`config.mk`:
```
export PLATFORM = asap7
export DESIGN_NAME = grid_cfg_sequencer
export DESIGN_NICKNAME = d
export VERILOG_FILES = /design/src/rtl/grid_ctrl_pkg.sv /design/src/rtl/grid_byte_serializer.sv /design/src/rtl/grid_cfg_sequencer.sv
export SDC_FILE = /design/constraint.sdc
export NUM_CORES = 1
export LEC_CHECK = 0
export BUFFER_PORTS_ARGS = -buffer_cell BUFx2_ASAP7_75t_R
export CORE_ASPECT_RATIO = 1.5
export CORE_MARGIN = 2
export CORE_UTILIZATION = 51
export CORNER = WC
export DETAILED_ROUTE_END_ITERATION = 10
export PLACE_DENSITY = 0.88
export SYNTH_ARGS = -nofsm -noshare
export SYNTH_HDL_FRONTEND = slang
export SYNTH_SLANG_ARGS = --single-unit
```
`constraint.sdc`:
```
# times in ps, capacitances in fF
create_clock -name clk -period 450 [get_ports clk]
set_input_delay 45 -clock clk [delete_from_list [all_inputs] [get_ports clk]]
set_output_delay 45 -clock clk [all_outputs]
set_load 5 [all_outputs]
```
`src/rtl/grid_ctrl_pkg.sv`:
```
// Shared types and constants for the rotatable-tile grid configuration controller.
package grid_ctrl_pkg;

  typedef enum logic [1:0] {
    ST_IDLE  = 2'd0,
    ST_SHIFT = 2'd1,
    ST_LATCH = 2'd2,
    ST_RUN   = 2'd3
  } state_e;

  localparam logic [1:0] CFG_NONE = 2'd0;
  localparam logic [1:0] CFG_V    = 2'd1;
  localparam logic [1:0] CFG_H    = 2'd2;
  localparam logic [1:0] CFG_D    = 2'd3;

  localparam logic [15:0] CRC_POLY = 16'h1021;
  localparam logic [15:0] CRC_INIT = 16'hFFFF;

  // Latch selector strobed after each flip-plane pass (V, H, then D).
  function automatic logic [1:0] cfg_for_pass(input logic [1:0] pass);
    case (pass)
      2'd0:    return CFG_V;
      2'd1:    return CFG_H;
      default: return CFG_D;
    endcase
  endfunction

  // CRC-16-CCITT, MSB first, one bit per call; init has priority over step.
  function automatic logic [15:0] crc16_next(input logic init, input logic step,
                                             input logic [15:0] crc, input logic din);
    logic fb;
    fb = crc[15] ^ din;
    if (init)      return CRC_INIT;
    else if (step) return {crc[14:0], 1'b0} ^ (fb ? CRC_POLY : 16'h0000);
    else           return crc;
  endfunction

endpackage

```
`src/rtl/grid_byte_serializer.sv`:
```
// One-byte holding register that turns the host byte stream into scan bits, LSB first.
module grid_byte_serializer
  import grid_ctrl_pkg::*;
(
  input  logic       clk,
  input  logic       rst_n,
  input  logic       active,
  input  logic       next_active,
  input  logic       last_bit,
  input  logic       s_valid,
  input  logic [7:0] s_data,
  output logic       s_ready,
  output logic       bit_c,
  output logic       take_c,
  output logic       underflow_c
);

  logic [7:0] hold_q, hold_n, cur_byte;
  logic [2:0] idx_q, idx_n, cur_idx;
  logic       full_q, full_n, accept;

  // An empty register is bypassed so a freshly accepted byte shifts its bit 0 immediately.
  always_comb begin
    accept      = s_valid && s_ready;
    cur_byte    = full_q ? hold_q : s_data;
    cur_idx     = full_q ? idx_q : 3'd0;
    bit_c       = cur_byte[cur_idx];
    take_c      = active && (full_q || accept);
    underflow_c = active && !full_q && !accept;
    hold_n      = hold_q;
    idx_n       = idx_q;
    full_n      = full_q;
    if (take_c) begin
      hold_n = cur_byte;
      idx_n  = cur_idx + 3'd1;
      full_n = !(last_bit || (cur_idx == 3'd7));
    end
  end

  always_ff @(posedge clk or negedge rst_n) begin
    if (!rst_n) begin
      hold_q  <= 8'h00;
      idx_q   <= 3'd0;
      full_q  <= 1'b0;
      s_ready <= 1'b0;
    end else begin
      hold_q  <= hold_n;
      idx_q   <= idx_n;
      full_q  <= full_n;
      s_ready <= next_active && !full_n;
    end
  end

endmodule

```
`src/rtl/grid_cfg_sequencer.sv`:
```
// Loads the 32x32 tile grid in four scan passes, strobes config latches, then runs loop breakers.
// Optional readback CRC of grid_sc_out is built when GRID_CFG_READBACK_EN is defined.
module grid_cfg_sequencer #(
  parameter int unsigned CHAIN_LEN = 4096,
  parameter int unsigned LB_PERIOD = 16
) (
  input  logic        clk,
  input  logic        rst_n,
  input  logic        start,
  input  logic        stop,
  input  logic        lb_en,
  input  logic        s_valid,
  input  logic [7:0]  s_data,
  output logic        s_ready,
  output logic        grid_se,
  output logic        grid_sc,
  output logic [1:0]  grid_cfg,
  output logic        grid_lb,
  output logic [1:0]  grid_lbc,
  input  logic        grid_sc_out,
  output logic        busy,
  output logic        running,
  output logic        err,
  output logic [15:0] readback_crc
);
  import grid_ctrl_pkg::*;

  localparam int unsigned CNT_W = (CHAIN_LEN > 1) ? $clog2(CHAIN_LEN) : 1;
  localparam int unsigned LB_W  = (LB_PERIOD > 1) ? $clog2(LB_PERIOD) : 1;
  localparam logic [CNT_W-1:0] LAST_BIT = CNT_W'(CHAIN_LEN - 1);
  localparam logic [LB_W-1:0]  LB_LAST  = LB_W'(LB_PERIOD - 1);

  state_e           state_q, state_n;
  logic [1:0]       pass_q, pass_n;
  logic [CNT_W-1:0] bitcnt_q, bitcnt_n;
  logic [LB_W-1:0]  lb_cnt_q, lb_cnt_n;
  logic             err_n, busy_n, running_n, se_n, sc_n, lb_n;
  logic [1:0]       cfg_n, lbc_n;
  logic             crc_init_c, crc_step_c;
  logic             bit_c, take_c, underflow_c;

  grid_byte_serializer u_ser (
    .clk         (clk),
    .rst_n       (rst_n),
    .active      (state_q == ST_SHIFT),
    .next_active (state_n == ST_SHIFT),
    .last_bit    (bitcnt_q == LAST_BIT),
    .s_valid     (s_valid),
    .s_data      (s_data),
    .s_ready     (s_ready),
    .bit_c       (bit_c),
    .take_c      (take_c),
    .underflow_c (underflow_c)
  );

  // Next state plus next registered grid outputs; idle values are the defaults.
  always_comb begin
    state_n    = state_q;
    pass_n     = pass_q;
    bitcnt_n   = bitcnt_q;
    lb_cnt_n   = lb_cnt_q;
    err_n      = err;
    se_n       = 1'b0;
    sc_n       = 1'b0;
    cfg_n      = CFG_NONE;
    lb_n       = 1'b1;
    lbc_n      = 2'd0;
    crc_init_c = 1'b0;
    crc_step_c = 1'b0;
    case (state_q)
      ST_IDLE: begin
        if (start) begin
          state_n    = ST_SHIFT;
          pass_n     = 2'd0;
          bitcnt_n   = '0;
          err_n      = 1'b0;
          crc_init_c = 1'b1;
        end
      end
      ST_SHIFT: begin
        if (underflow_c) begin
          err_n   = 1'b1;
          state_n = ST_IDLE;
        end else if (take_c) begin
          se_n       = 1'b1;
          sc_n       = bit_c;
          crc_step_c = 1'b1;
          if (bitcnt_q == LAST_BIT) begin
            bitcnt_n = '0;
            if (pass_q == 2'd3) begin
              state_n  = ST_RUN;
              lb_cnt_n = '0;
            end else begin
              state_n = ST_LATCH;
            end
          end else begin
            bitcnt_n = bitcnt_q + CNT_W'(1);
          end
        end
      end
      ST_LATCH: begin
        se_n    = 1'b1;
        cfg_n   = cfg_for_pass(pass_q);
        pass_n  = pass_q + 2'd1;
        state_n = ST_SHIFT;
      end
      ST_RUN: begin
        // stop wins over a simultaneous start; start is not looked at here
        if (stop) begin
          state_n = ST_IDLE;
        end else begin
          lb_n  = lb_en;
          lbc_n = grid_lbc;
          if (lb_cnt_q == LB_LAST) begin
            lb_cnt_n = '0;
            lbc_n    = grid_lbc + 2'd1;
          end else begin
            lb_cnt_n = lb_cnt_q + LB_W'(1);
          end
        end
      end
      default: state_n = ST_IDLE;
    endcase
    busy_n    = (state_n == ST_SHIFT) || (state_n == ST_LATCH);
    running_n = (state_n == ST_RUN);
  end

  always_ff @(posedge clk or negedge rst_n) begin
    if (!rst_n) begin
      state_q  <= ST_IDLE;
      pass_q   <= 2'd0;
      bitcnt_q <= '0;
      lb_cnt_q <= '0;
      err      <= 1'b0;
      busy     <= 1'b0;
      running  <= 1'b0;
      grid_se  <= 1'b1;
      grid_sc  <= 1'b0;
      grid_cfg <= CFG_NONE;
      grid_lb  <= 1'b1;
      grid_lbc <= 2'd0;
    end else begin
      state_q  <= state_n;
      pass_q   <= pass_n;
      bitcnt_q <= bitcnt_n;
      lb_cnt_q <= lb_cnt_n;
      err      <= err_n;
      busy     <= busy_n;
      running  <= running_n;
      grid_se  <= se_n;
      grid_sc  <= sc_n;
      grid_cfg <= cfg_n;
      grid_lb  <= lb_n;
      grid_lbc <= lbc_n;
    end
  end

`ifdef GRID_CFG_READBACK_EN
  always_ff @(posedge clk or negedge rst_n) begin
    if (!rst_n) readback_crc <= 16'h0000;
    else        readback_crc <= crc16_next(crc_init_c, crc_step_c, readback_crc, grid_sc_out);
  end
`else
  logic unused_readback;
  assign unused_readback = crc_init_c | crc_step_c | grid_sc_out;
  assign readback_crc    = 16'h0000;
`endif

endmodule

```
# Yosys cells after proc, flatten, opt, wreduce, memory -nomap -nowiden
# Index checks and enable logic that the tools add are counted.
# classes
addsub	5
n_mul	0
div_mod_pow	0
magnitude_cmp	1
n_eq_ne	19
shifts	0
n_mux	42
n_bitwise	0
reduce_logical	21
# op_table
op	n
2-to-1 mux 12 bit	4
2-to-1 mux 4 bit	6
one-hot mux 12 bit (2 select lines)	1
2-to-1 mux 2 bit	10
!= test 2 bit (second input constant)	7
adder 12 x 1 -> 12 bit (second input constant)	1
equality test 12 bit (second input constant)	1
2-to-1 mux 1 bit	12
equality test 2 bit (second input constant)	5
2-to-1 mux 8 bit	1
one-hot mux 2 bit (2 select lines)	2
one-hot mux 2 bit (4 select lines)	1
one-hot mux 4 bit (2 select lines)	1
equality test 2 x 1 -> 1 bit (second input constant)	3
AND reduction 6 bit	1
nonzero test 2 bit	3
logical AND 1 bit	5
adder 2 x 1 -> 2 bit (second input constant)	2
adder 4 x 1 -> 4 bit (second input constant)	1
equality test 4 bit (second input constant)	1
logical NOT 1 bit	4
logical NOT 2 bit	2
less-than comparator 3 x 4 -> 1 bit (second input constant)	1
one-hot mux 1 bit (2 select lines)	2
9 further kinds	11
# totals
ff_bits	43
latchBits	0
mem_bits_rw	0
rom_bits	0
in_bits	15
out_inout_bits	27
word_cells	104
mem_count	0

# Longest topological paths before layout
# Gate-level depths: netlist (run 1).
# logic_depth
word_depth	8
mapped_depth	9
depth_no_buf	6

# Modules after synthesis
# A second synthesis (run 1) with hierarchy kept.
# unflattened
hier_cells	255
hier_area_um2	35.473
# by_module_without_submodules
module	instances	cells_per_inst	area_per_inst_um2	seq_area_each_um2
grid_cfg_sequencer	1	176	24.349	11.372
grid_byte_serializer	1	79	11.125	4.928

# Least setup slack after synthesis (run 1)
# Ideal clock, no wire load.
# synth_timing
path_type	register to register
startpoint	register bitcnt_q[0]
endpoint	register lb_cnt_q[2]
setup_ps	36.1
arrival_ps	431.2
required_time_ps	413.9
path_slack_ps	-17.2
path_stages_with_launch	9
period_less_slack_ps	467.2
cell_sequence	DFFASRHQNx1 > OR4x1 > BUFx6f > OR3x1 > OR3x1 > AND4x1 > BUFx6f > AO21x1 > NAND2x2
# synth_via
elab_chain_cells	3
# synth_rtl
item	line	rtl
start, declared	grid_cfg_sequencer.sv:35	logic [CNT_W-1:0] bitcnt_q, bitcnt_n;
start signal, assigned	grid_cfg_sequencer.sv:145	bitcnt_q <= bitcnt_n;
equality test 12 bit	grid_cfg_sequencer.sv:88	if (bitcnt_q == LAST_BIT) begin
!= test 2 bit (no source line)	--	
AND reduction 6 bit (no source line)	--	
end signal, assigned	grid_cfg_sequencer.sv:146	lb_cnt_q <= lb_cnt_n;
end, declared	grid_cfg_sequencer.sv:36	logic [LB_W-1:0] lb_cnt_q, lb_cnt_n;
# No other way between the ends.
# A chain may end at the register's enable or synchronous reset.

# Worst setup path in the final report (run 1)
# layout_timing
startpoint	register bitcnt_q[7]
endpoint	register lb_cnt_q[3]
# Same word-level chain as after synthesis.

==> results.cfg, run 1 <==
[outcome]
status = finished, final reports clean

[synth]
synthesis.instances = 239
synth_cell_types = 34
yosysWarnings = 1
synth_area_per_cell_um2 = 0.142
mappedNetlistArea_um2 = 33.8
ys_ff_latch = 43
yosysSeqAreaShare_pct = 48.2

[drt]
wl_per_cell_um = 1.41
wl_um = 571
drc = 0
ant_nets = 0
drt-initial-drc-count = 37
dr.pass1.iters = 3
vias = 2291
vias_per_cell = 5.64

[final_layout]
fillCellCount = 327
seqCellArea_um2 = 16.3
area_growth_pct = 21.7
layout_common_cells = BUFx2, DFFASRHQNx1, TIEHIx1
drive_gt1_share_pct = 35.3
layout_commonest_cell = BUFx2
antenna_cells = 0
post-route-util_pct = 64.3
multi_input_area_um2 = 13.6
layout.nets = 348

[global_route]
grt_overflow = 0
grt_pass1_wl_um = 958
grt_max_degree = 28
grt_pass1_vias = 2159
track_usage_pct = 4.83

[floorplan]
fp.coreArea_um2 = 64.0
die_h_um = 14.0
dieArea_um2 = 149
num_rows = 36
pin_count = 42
die_w_um = 10.6
start_util_pct = 52.8

[timing]
clock.fmax_mhz = 2290
period_minus_slack_ps = 437
finalSetupViolCount = 0
rsz0062_at_grt = false
hold_viol = 0
slew_viol_final = 0
tightestPinTransition_ps = 184
setup_tns_ps = 0
relSlewSlack_pct = 42.4
fin_crit_sh_pct = 97.2
finalClockSkew_ps = 8.89
setup_ws_ps = 12.5

[critical_path]
crit_chain = OR4x2 > OR3x1 > OR3x1 > AND4x1 > AO21x2 > NAND2x2
endpoint_kind = register
reg2reg_from = bitcnt_q[7]$_DFFE_PN0P_
crit_top_cell = OR3x1
r2r_setup_slack_ps = 13
startpoint_type = register
cp.required_ps = 505
cp_data_arrival_time_ps = 492
cp_max_fo = 5
ff2ff_path_depth = 6
path_class = reg -> reg
reg2reg_to = lb_cnt_q[3]$_DFFE_PN0P_
slowest_stage = DFFASRHQNx1
worst_path_largest_cell_delay_ps = 106

[clocking]
cts_buffer_depth = 2
ctsRootBufferMaster = BUFx2
cts_buffers = 5
cts.clk_slew.worst_paths_ps = 56
cts_sinks = 43
h-tree-depth = 2
cts_tree = built
clock_latency_ps = 80

[power_and_ir_drop]
p_clk_share_pct = 15.6
peakVddDrop_v = 0.00194
power.leakage_uw = 0.392
pwr-share-seq_pct = 38.0
internal-power_uw = 190
p_sw_uw = 122
p_comb_share_pct = 46.4
power_density_mw_per_mm2 = 7570
switching_share_pct = 39.1

[place]
gp_congestion = 0.517
dp_hpwl_um = 457
portBuffers = 24
pre_cts_ws_ps = 13.4

[run]
drv_cap = 0

[min_path]
hp-class = in -> async
state kept, by name (all words and copies together) (netlist names):
register	flops
grid_cfg	2
busy	1
bitcnt_q	12
pass_q	2
u_ser.s_ready	1
grid_lbc	2
u_ser.idx_q	3
running	1
grid_sc	1
grid_lb	1
err	1
u_ser.hold_q	8
state_q	2
grid_se	1
lb_cnt_q	4
u_ser.full_q	1
worst max-delay path by stage:
stage	startpoint	end	slack (ps)	depth (start not counted)
after floorplan	bitcnt_q[0]$_DFFE_PN0P_	lb_cnt_q[2]$_DFFE_PN0P_	-17	8
after global placement	u_ser.full_q$_DFF_PN0_	u_ser.hold_q[7]$_DFFE_PN0P_	17	7
after detailed placement	u_ser.full_q$_DFF_PN0_	u_ser.hold_q[7]$_DFFE_PN0P_	13	7
after CTS	u_ser.full_q$_DFF_PN0_	u_ser.hold_q[7]$_DFFE_PN0P_	3	7
after global routing	bitcnt_q[0]$_DFFE_PN0P_	lb_cnt_q[1]$_DFFE_PN0P_	1	6
final	bitcnt_q[7]$_DFFE_PN0P_	lb_cnt_q[3]$_DFFE_PN0P_	13	6
final cells by class:
class / instances / area share (%)
Sequential cell: 43 / 39.6
Multi-Input combinational cell: 135 / 33.1
Tie cell: 59 / 6.27
Timing Repair Buffer: 61 / 11.0
Tap cell: 72 / 5.10
Clock buffer: 8 / 1.91
Inverter: 28 / 3.05
repair_timing:
action / 4_1_cts / 5_1_grt
setup buffers: 0 / 3
endpoints found under the setup margin: 0 / 4
gates resized for setup: 0 / 1
hold buffers: 7 / 3
hold endpoints to repair: 30 / 3
synth_stat cells:
cell / n / area [µm²]
OA211x2: 9 / 1.05
OR2x2: 3 / 0.262
INVx1: 27 / 1.18
TIELOx1: 1 / 0.0437
AO32x1: 2 / 0.233
OR3x1: 15 / 1.31
DFFASRHQNx1: 43 / 16.3
NOR2x1: 7 / 0.612
BUFx5: 2 / 0.233
AO21x2: 3 / 0.306
AOI21x1: 5 / 0.583
AND2x2: 5 / 0.437
TIEHIx1: 1 / 0.0437
NOR3x1: 1 / 0.160
OR4x1: 3 / 0.306
NAND2x2: 3 / 0.437
OAI21x1: 7 / 0.816
NOR2x2: 1 / 0.146
AND3x1: 13 / 1.14
BUFx6f: 3 / 0.437
AND2x4: 1 / 0.146
BUFx3: 1 / 0.0875
OR2x4: 1 / 0.117
OR4x2: 4 / 0.467
INVx3: 1 / 0.0729
XNOR2x2: 2 / 0.321
AND4x1: 2 / 0.204
OA21x2: 14 / 1.43
BUFx4f: 1 / 0.117
OR5x2: 1 / 0.131
AO21x1: 9 / 0.787
BUFx2: 24 / 1.75
OAI22x1: 1 / 0.146
NAND2x1: 23 / 2.01
worst max-delay path, delay by kind of cell, from the launching register on:
| kind | cells | cell delay [ps] |
|---|---|---|
| compound gates | 1 | 53 |
| simple gates | 5 | 251 |
| flops | 1 | 106 |
power by group through the flow:
| stage | registers (µW) | logic, µW | clock network [µW] |
|---|---|---|---|
| 3_5_place_dp | 121 | 142 | 0 |
| 2_1_floorplan | 118 | 123 | 0 |
| 5_1_grt | 120 | 153 | 51.5 |
| 4_1_cts | 119 | 143 | 49.1 |
| 3_3_place_gp | 121 | 140 | 0 |
| 6_report | 118 | 145 | 48.5 |
kinds of logic (layout without fill, tap and decap cells):
family | after synthesis | after routing | synth area share, %
other | 2 | 59 | 0.259
xor gates and xnor gates | 2 | 2 | 0.948
buffers and inverters | 59 | 97 | 11.5
AOI/OAI and AO/OA | 50 | 50 | 15.8
DFF | 43 | 43 | 48.2
and+or+nand+nor | 83 | 83 | 23.3
through the flow:
stage               total power, µW  cell area (µm²)  hold slack, ps  std cells
floorplan                       240             36.3            2.16        296
global placement                261             39.4            80.0        385
detailed placement              263             39.4            80.8        385
CTS                             311             40.7           0.572        400
global route                    324             41.2            6.12        406
finish                          312             41.2            4.64        406
layer usage:
| metal | global-route usage (%) | wire, µm | vias to the layer above |
|---|---|---|---|
| M7 | 0 | 0 | - |
| M6 | 0 | 0 | 0 |
| M5 | 2.24 | 33 | 0 |
| M4 | 1.34 | 51 | 27 |
| M3 | 10.5 | 306 | 126 |
| M2 | 9.35 | 180 | 1240 |
| M1 | - | - | 898 |
(Power assumes the default switching activity.)
==> inputs of run 2 (changes only) <==
--- a/config.mk
+++ b/config.mk
@@ -8,10 +8,10 @@
 export BUFFER_PORTS_ARGS = -buffer_cell BUFx2_ASAP7_75t_R
 export CORE_ASPECT_RATIO = 1.5
 export CORE_MARGIN = 2
-export CORE_UTILIZATION = 51
+export CORE_UTILIZATION = 55
 export CORNER = WC
 export DETAILED_ROUTE_END_ITERATION = 10
-export PLACE_DENSITY = 0.88
+export PLACE_DENSITY = 0.9
 export SYNTH_ARGS = -nofsm -noshare
 export SYNTH_HDL_FRONTEND = slang
 export SYNTH_SLANG_ARGS = --single-unit
==> constraint.sdc (replaced) <==
# times in ps, capacitances in fF
create_clock -name clk -period 520 [get_ports clk]
set_input_delay 52 -clock clk [delete_from_list [all_inputs] [get_ports clk]]
set_output_delay 52 -clock clk [all_outputs]
set_load 5 [all_outputs]
==> results.cfg, run 2 (synthesis gave the netlist of run 1 again) <==
[outcome]
status = finished, final reports clean

[drt]
wl_per_cell_um = 1.51
wl_um = 566
vias = 2176
ant_nets = 0
dr.pass1.iters = 3
vias_per_cell = 5.79
drc = 0
drt-initial-drc-count = 18

[timing]
period_minus_slack_ps = 473
relSlewSlack_pct = 21.7
setup_tns_ps = 0
hold_ws_ps = 8.68
slew_viol_final = 0
tightestPinTransition_ps = 251
hold_viol = 0
rsz0062_at_grt = false
finalSetupViolCount = 0
setup_ws_ps = 47.3
fin_crit_sh_pct = 90.9
clock.fmax_mhz = 2120
finalClockSkew_ps = 8.37

[clocking]
cts_tree = built
cts_buffer_depth = 2
cts_buffers = 5
ctsRootBufferMaster = BUFx2
cts_setup_buffers = 0
h-tree-depth = 2
clock_latency_ps = 80
cts.clk_slew.worst_paths_ps = 55
cts_sinks = 43

[final_layout]
layout_common_cells = DFFASRHQNx1, TIEHIx1, BUFx2
multi_input_area_um2 = 13.6
largest_reg_flops = 12
reg_top3 = bitcnt_q: 12 flops, u_ser.hold_q: 8 flops, lb_cnt_q: 4 flops
fillCellCount = 313
regMostFlops = bitcnt_q
antenna_cells = 0
stdcell_area_um2 = 39.0
seqCellArea_um2 = 16.3
area_growth_pct = 15.4
layout.nets = 323
stdcell_count = 376
drive_gt1_share_pct = 29.5

[power_and_ir_drop]
peakVddDrop_v = 0.00192
power.leakage_uw = 0.352
power_density_mw_per_mm2 = 6690

[floorplan]
die_h_um = 13.6
dieArea_um2 = 142
fp.coreArea_um2 = 58.0
pin_count = 42
die_w_um = 10.4
start_util_pct = 58.3
num_rows = 34

[critical_path]
path_class = reg -> reg
worst_path_largest_cell_delay_ps = 123
slowest_stage = DFFASRHQNx1
crit_chain = OR4x2 > OR3x1 > OR3x1 > AND4x1 > AO21x2 > NAND2x2
crit_start = bitcnt_q[8]$_DFFE_PN0P_
cp.required_ps = 575
crit_top_cell = OR3x1
cp_max_fo = 6
endpoint_kind = register
reg2reg_from = bitcnt_q[8]$_DFFE_PN0P_
cp_data_arrival_time_ps = 528
startpoint_type = register

[place]
pre_cts_ws_ps = 58.2
dp_hpwl_um = 432
gp_congestion = 0.496
dp_cells = 363
portBuffers = 24
placedInstanceArea_um2 = 37.9

[global_route]
grt_pass1_wl_um = 949
grt_pass1_vias = 2119
grt_overflow = 0
track_usage_pct = 5.06
grt_max_degree = 37

[run]
drv_cap = 0

[min_path]
hp-class = in -> async
==> run 2: cell type report <==
type	count	area share (%)
tap	68	5.08
sequential	43	41.7
multi-input combinational	135	34.7
timing repair buffer	36	6.72
tie	59	6.61
inverter	28	3.21
clock buffer	7	1.90
==> run 2: stage by stage <==
step | total power (µW) | util, %
6_report | 261 | 67.3
3_3_place_gp | 219 | 65.3
2_1_floorplan | 208 | -
3_5_place_dp | 220 | 65.3
5_1_grt | 272 | 67.3
4_1_cts | 262 | 67.3
==> run 2: worst paths after layout <==
kind | to | cells after the start | slack [ps]
setup / recovery | lb_cnt_q[3]$_DFFE_PN0P_ | 6 | 47
hold / removal | bitcnt_q[11]$_DFFE_PN0P_ | 1 | 9
setup reg to reg | lb_cnt_q[3]$_DFFE_PN0P_ | 6 | 47
hold reg to reg | u_ser.hold_q[7]$_DFFE_PN0P_ | 1 | 85
max in group asynchronous | lb_cnt_q[3]$_DFFE_PN0P_ | 2 | 372
min in group clk | u_ser.hold_q[1]$_DFFE_PN0P_ | 3 | 10
==> run 2: report_power, final <==
group	total [µW]	internal (µW)	switching (µW)
registers	103	87.9	15.0
clock network	42.1	19.1	23.0
logic	116	50.6	65.3
==> run 2: layer usage <==
layer  up-vias  global-route usage (%)  wire, µm
M1         847                       -         -
M2        1174                    10.3       197
M3         122                    10.6       293
M4          33                    1.58        43
M5           0                    2.08        32
M6           0                       0         0
M7           -                       0         0
==> run 2: worst max-delay path: cells and delay by family (launching register included) <==
| kind | cells | cell delay (ps) |
|---|---|---|
| AOI/OAI and AO/OA | 1 | 56 |
| and+or+nand+nor | 5 | 268 |
| DFF | 1 | 123 |
==> run 2: repair_timing <==
action	CTS	global route
endpoints found under the setup margin	0	0
hold buffers	6	0
gates resized for setup	0	0
hold endpoints to repair	6	0
==> inputs of run 3 (changes only) <==
--- a/config.mk
+++ b/config.mk
@@ -14,4 +14,6 @@
 export PLACE_DENSITY = 0.9
 export SYNTH_ARGS = -nofsm -noshare
 export SYNTH_HDL_FRONTEND = slang
+export SYNTH_HIERARCHICAL = 1
+export SYNTH_MINIMUM_KEEP_SIZE = 0
 export SYNTH_SLANG_ARGS = --single-unit
==> results.cfg, run 3 <==
[critical_path]
cp_max_fo = 8
slowest_stage = DFFASRHQNx1
crit_family = simple AND/OR/NAND/NOR gates
path_class = reg -> reg
worst_path_largest_cell_delay_ps = 118
cp.required_ps = 573
path_buf_inv = 1
endpoint_kind = register
crit_chain = INVx5 > AND2x4 > OA211x2 > OA31x2 > OR3x2 > OR5x1 > AOI21x1
cp_data_arrival_time_ps = 554
startpoint_type = register

[timing]
hold_ws_ps = 7.75
finalSetupViolCount = 0
rsz0062_at_grt = false
tightestPinTransition_ps = 170
period_minus_slack_ps = 501
finalClockSkew_ps = 8.52
hold_viol = 0
clock.fmax_mhz = 1990
fin_crit_sh_pct = 96.4
slew_viol_final = 0
relSlewSlack_pct = 46.9

[final_layout]
fillCellCount = 328
largest_reg_flops = 12
layout_common_cells = BUFx2, DFFASRHQNx1, TIEHIx1
reg_top3 = bitcnt_q: 12 flops, u_ser/hold_q: 8 flops, lb_cnt_q: 4 flops
regMostFlops = bitcnt_q
drive_gt1_share_pct = 28.7
layout_commonest_cell = BUFx2
area_growth_pct = 17.5
antenna_cells = 0
stdcell_count = 404
layout.nets = 348

[global_route]
grt_overflow = 0
grt_pass1_vias = 2258
track_usage_pct = 5.25
grt_max_degree = 25
grt_pass1_wl_um = 1030

[place]
dp_cells = 385
gp_congestion = 0.545
portBuffers = 24
dp_hpwl_um = 489

[clocking]
cts_tree = built
ctsRootBufferMaster = BUFx2
cts_sinks = 43
cts_buffer_depth = 2
cts_buffers = 5
h-tree-depth = 2
clock_latency_ps = 81
cts.clk_slew.worst_paths_ps = 57

[outcome]
status = finished, final reports clean

[synth]
mappedNetlistArea_um2 = 35.5
synth_top_area_share_pct = 46.0
ys_ff_latch = 43
synth_top_area_cell = DFFASRHQNx1
synth_area_per_cell_um2 = 0.139
synthesis.instances = 255
yosysSeqAreaShare_pct = 46.0
synth_cell_types = 39
synth_area_leaders = DFFASRHQNx1, BUFx2, INVx1
yosysWarnings = 33
async_reset_ff_share_pct = 100
synth.most_common_cell = DFFASRHQNx1
synthTopCellsByCount = DFFASRHQNx1, INVx1, BUFx2, NAND2x1
ys.flop_type = DFFASRHQNx1

[floorplan]
num_rows = 35
die_w_um = 10.6
dieArea_um2 = 146
pin_count = 42
die_h_um = 13.8
fp.coreArea_um2 = 61.2
start_util_pct = 57.9

[drt]
vias = 2460
vias_per_cell = 6.09
ant_nets = 0
wl_per_cell_um = 1.54
dr.pass1.iters = 3
drt-initial-drc-count = 77
wl_um = 624
drc = 0

[run]
drv_cap = 0

[power_and_ir_drop]
peakVddDrop_v = 0.00163
power_density_mw_per_mm2 = 6490
power.leakage_uw = 0.379

[min_path]
hp-class = in -> async
[run 3: cell types whose count changed in the layout (fill, tap and decap cells not counted), moves of 4 or more]
cell and change:
BUFx2 +10, INVx1 +10, NAND2x1 -10, OA21x2 -7
NOR2x1 +5, OAI21x1 +5, OR4x1 +5, OR3x2 +4
OR5x1 +4
[run 3: routing by layer]
metal / vias to the layer above / wire length [µm] / track usage, % / share of wire [%]
M7: - / 0 / 0 / 0
M6: 0 / 0 / 0 / 0
M5: 0 / 16 / 1.33 / 2.6
M3: 135 / 345 / 11.8 / 55
M2: 1362 / 201 / 10.1 / 32
M1: 935 / - / - / -
M4: 28 / 60 / 2.10 / 9.6
[run 3: cells by family (layout without fill, tap and decap cells)]
logic type / after synthesis / in the layout / share of synthesized area, %
AND/OR/NAND/NOR: 85 / 85 / 22.9
buffers and inverters: 70 / 93 / 12.2
AO/OA/AOI/OAI: 52 / 52 / 17.7
flip-flops: 43 / 43 / 46.0
other: 3 / 59 / 0.370
XOR/XNOR: 2 / 2 / 0.904
[run 3: final timing paths]
path,from,to,slack (ps),cells after the start
worst max-delay path,state_q[0]$_DFF_PN0_,bitcnt_q[11]$_DFFE_PN0P_,19,7
worst min-delay path,rst_n,grid_cfg[1]$_DFF_PN0_,8,2
worst max register to register,state_q[0]$_DFF_PN0_,bitcnt_q[11]$_DFFE_PN0P_,19,7
worst min register to register,u_ser/hold_q[5]$_DFFE_PN0P_,u_ser/hold_q[5]$_DFFE_PN0P_,82,1
max in group asynchronous,rst_n,u_ser/hold_q[4]$_DFFE_PN0P_,354,3
min in group clk,start,pass_q[1]$_DFFE_PN0P_,10,3
[run 3: cell type report]
class	instances	area, µm²	share of cell area [%]
Clock buffer	8	0.787	1.89
Timing Repair Buffer	45	3.28	7.87
Tap cell	70	2.04	4.90
Sequential cell	43	16.3	39.1
Tie cell	59	2.58	6.19
Inverter	40	1.85	4.44
Multi-Input combinational cell	139	14.8	35.6
[run 3: per-stage QoR]
stage,util (%),instance area (µm²),worst slack (ps),TNS (ps),power (µW)
after floorplan,-,38.3,-12.4,-17.5,218
after global placement,65.4,40.0,21.2,0,224
after detailed placement,65.4,40.0,11.6,0,226
after CTS,67.7,41.5,2.45,0,268
after global routing,68.1,41.7,5.85,0,281
final,68.1,41.7,18.7,0,271
[run 3: timing repair]
item	CTS	global route
setup buffers	0	2
endpoints found under the hold margin	29	0
endpoints found under the setup margin	0	3
resized for setup	0	2
hold buffers	9	0
[run 3: where the power goes]
group	internal (µW)	leakage, µW	switching [µW]
clock	19.2	0.0123	23.0
combinational	55.6	0.276	68.9
sequential	85.0	0.0911	18.5
total	160	0.379	110
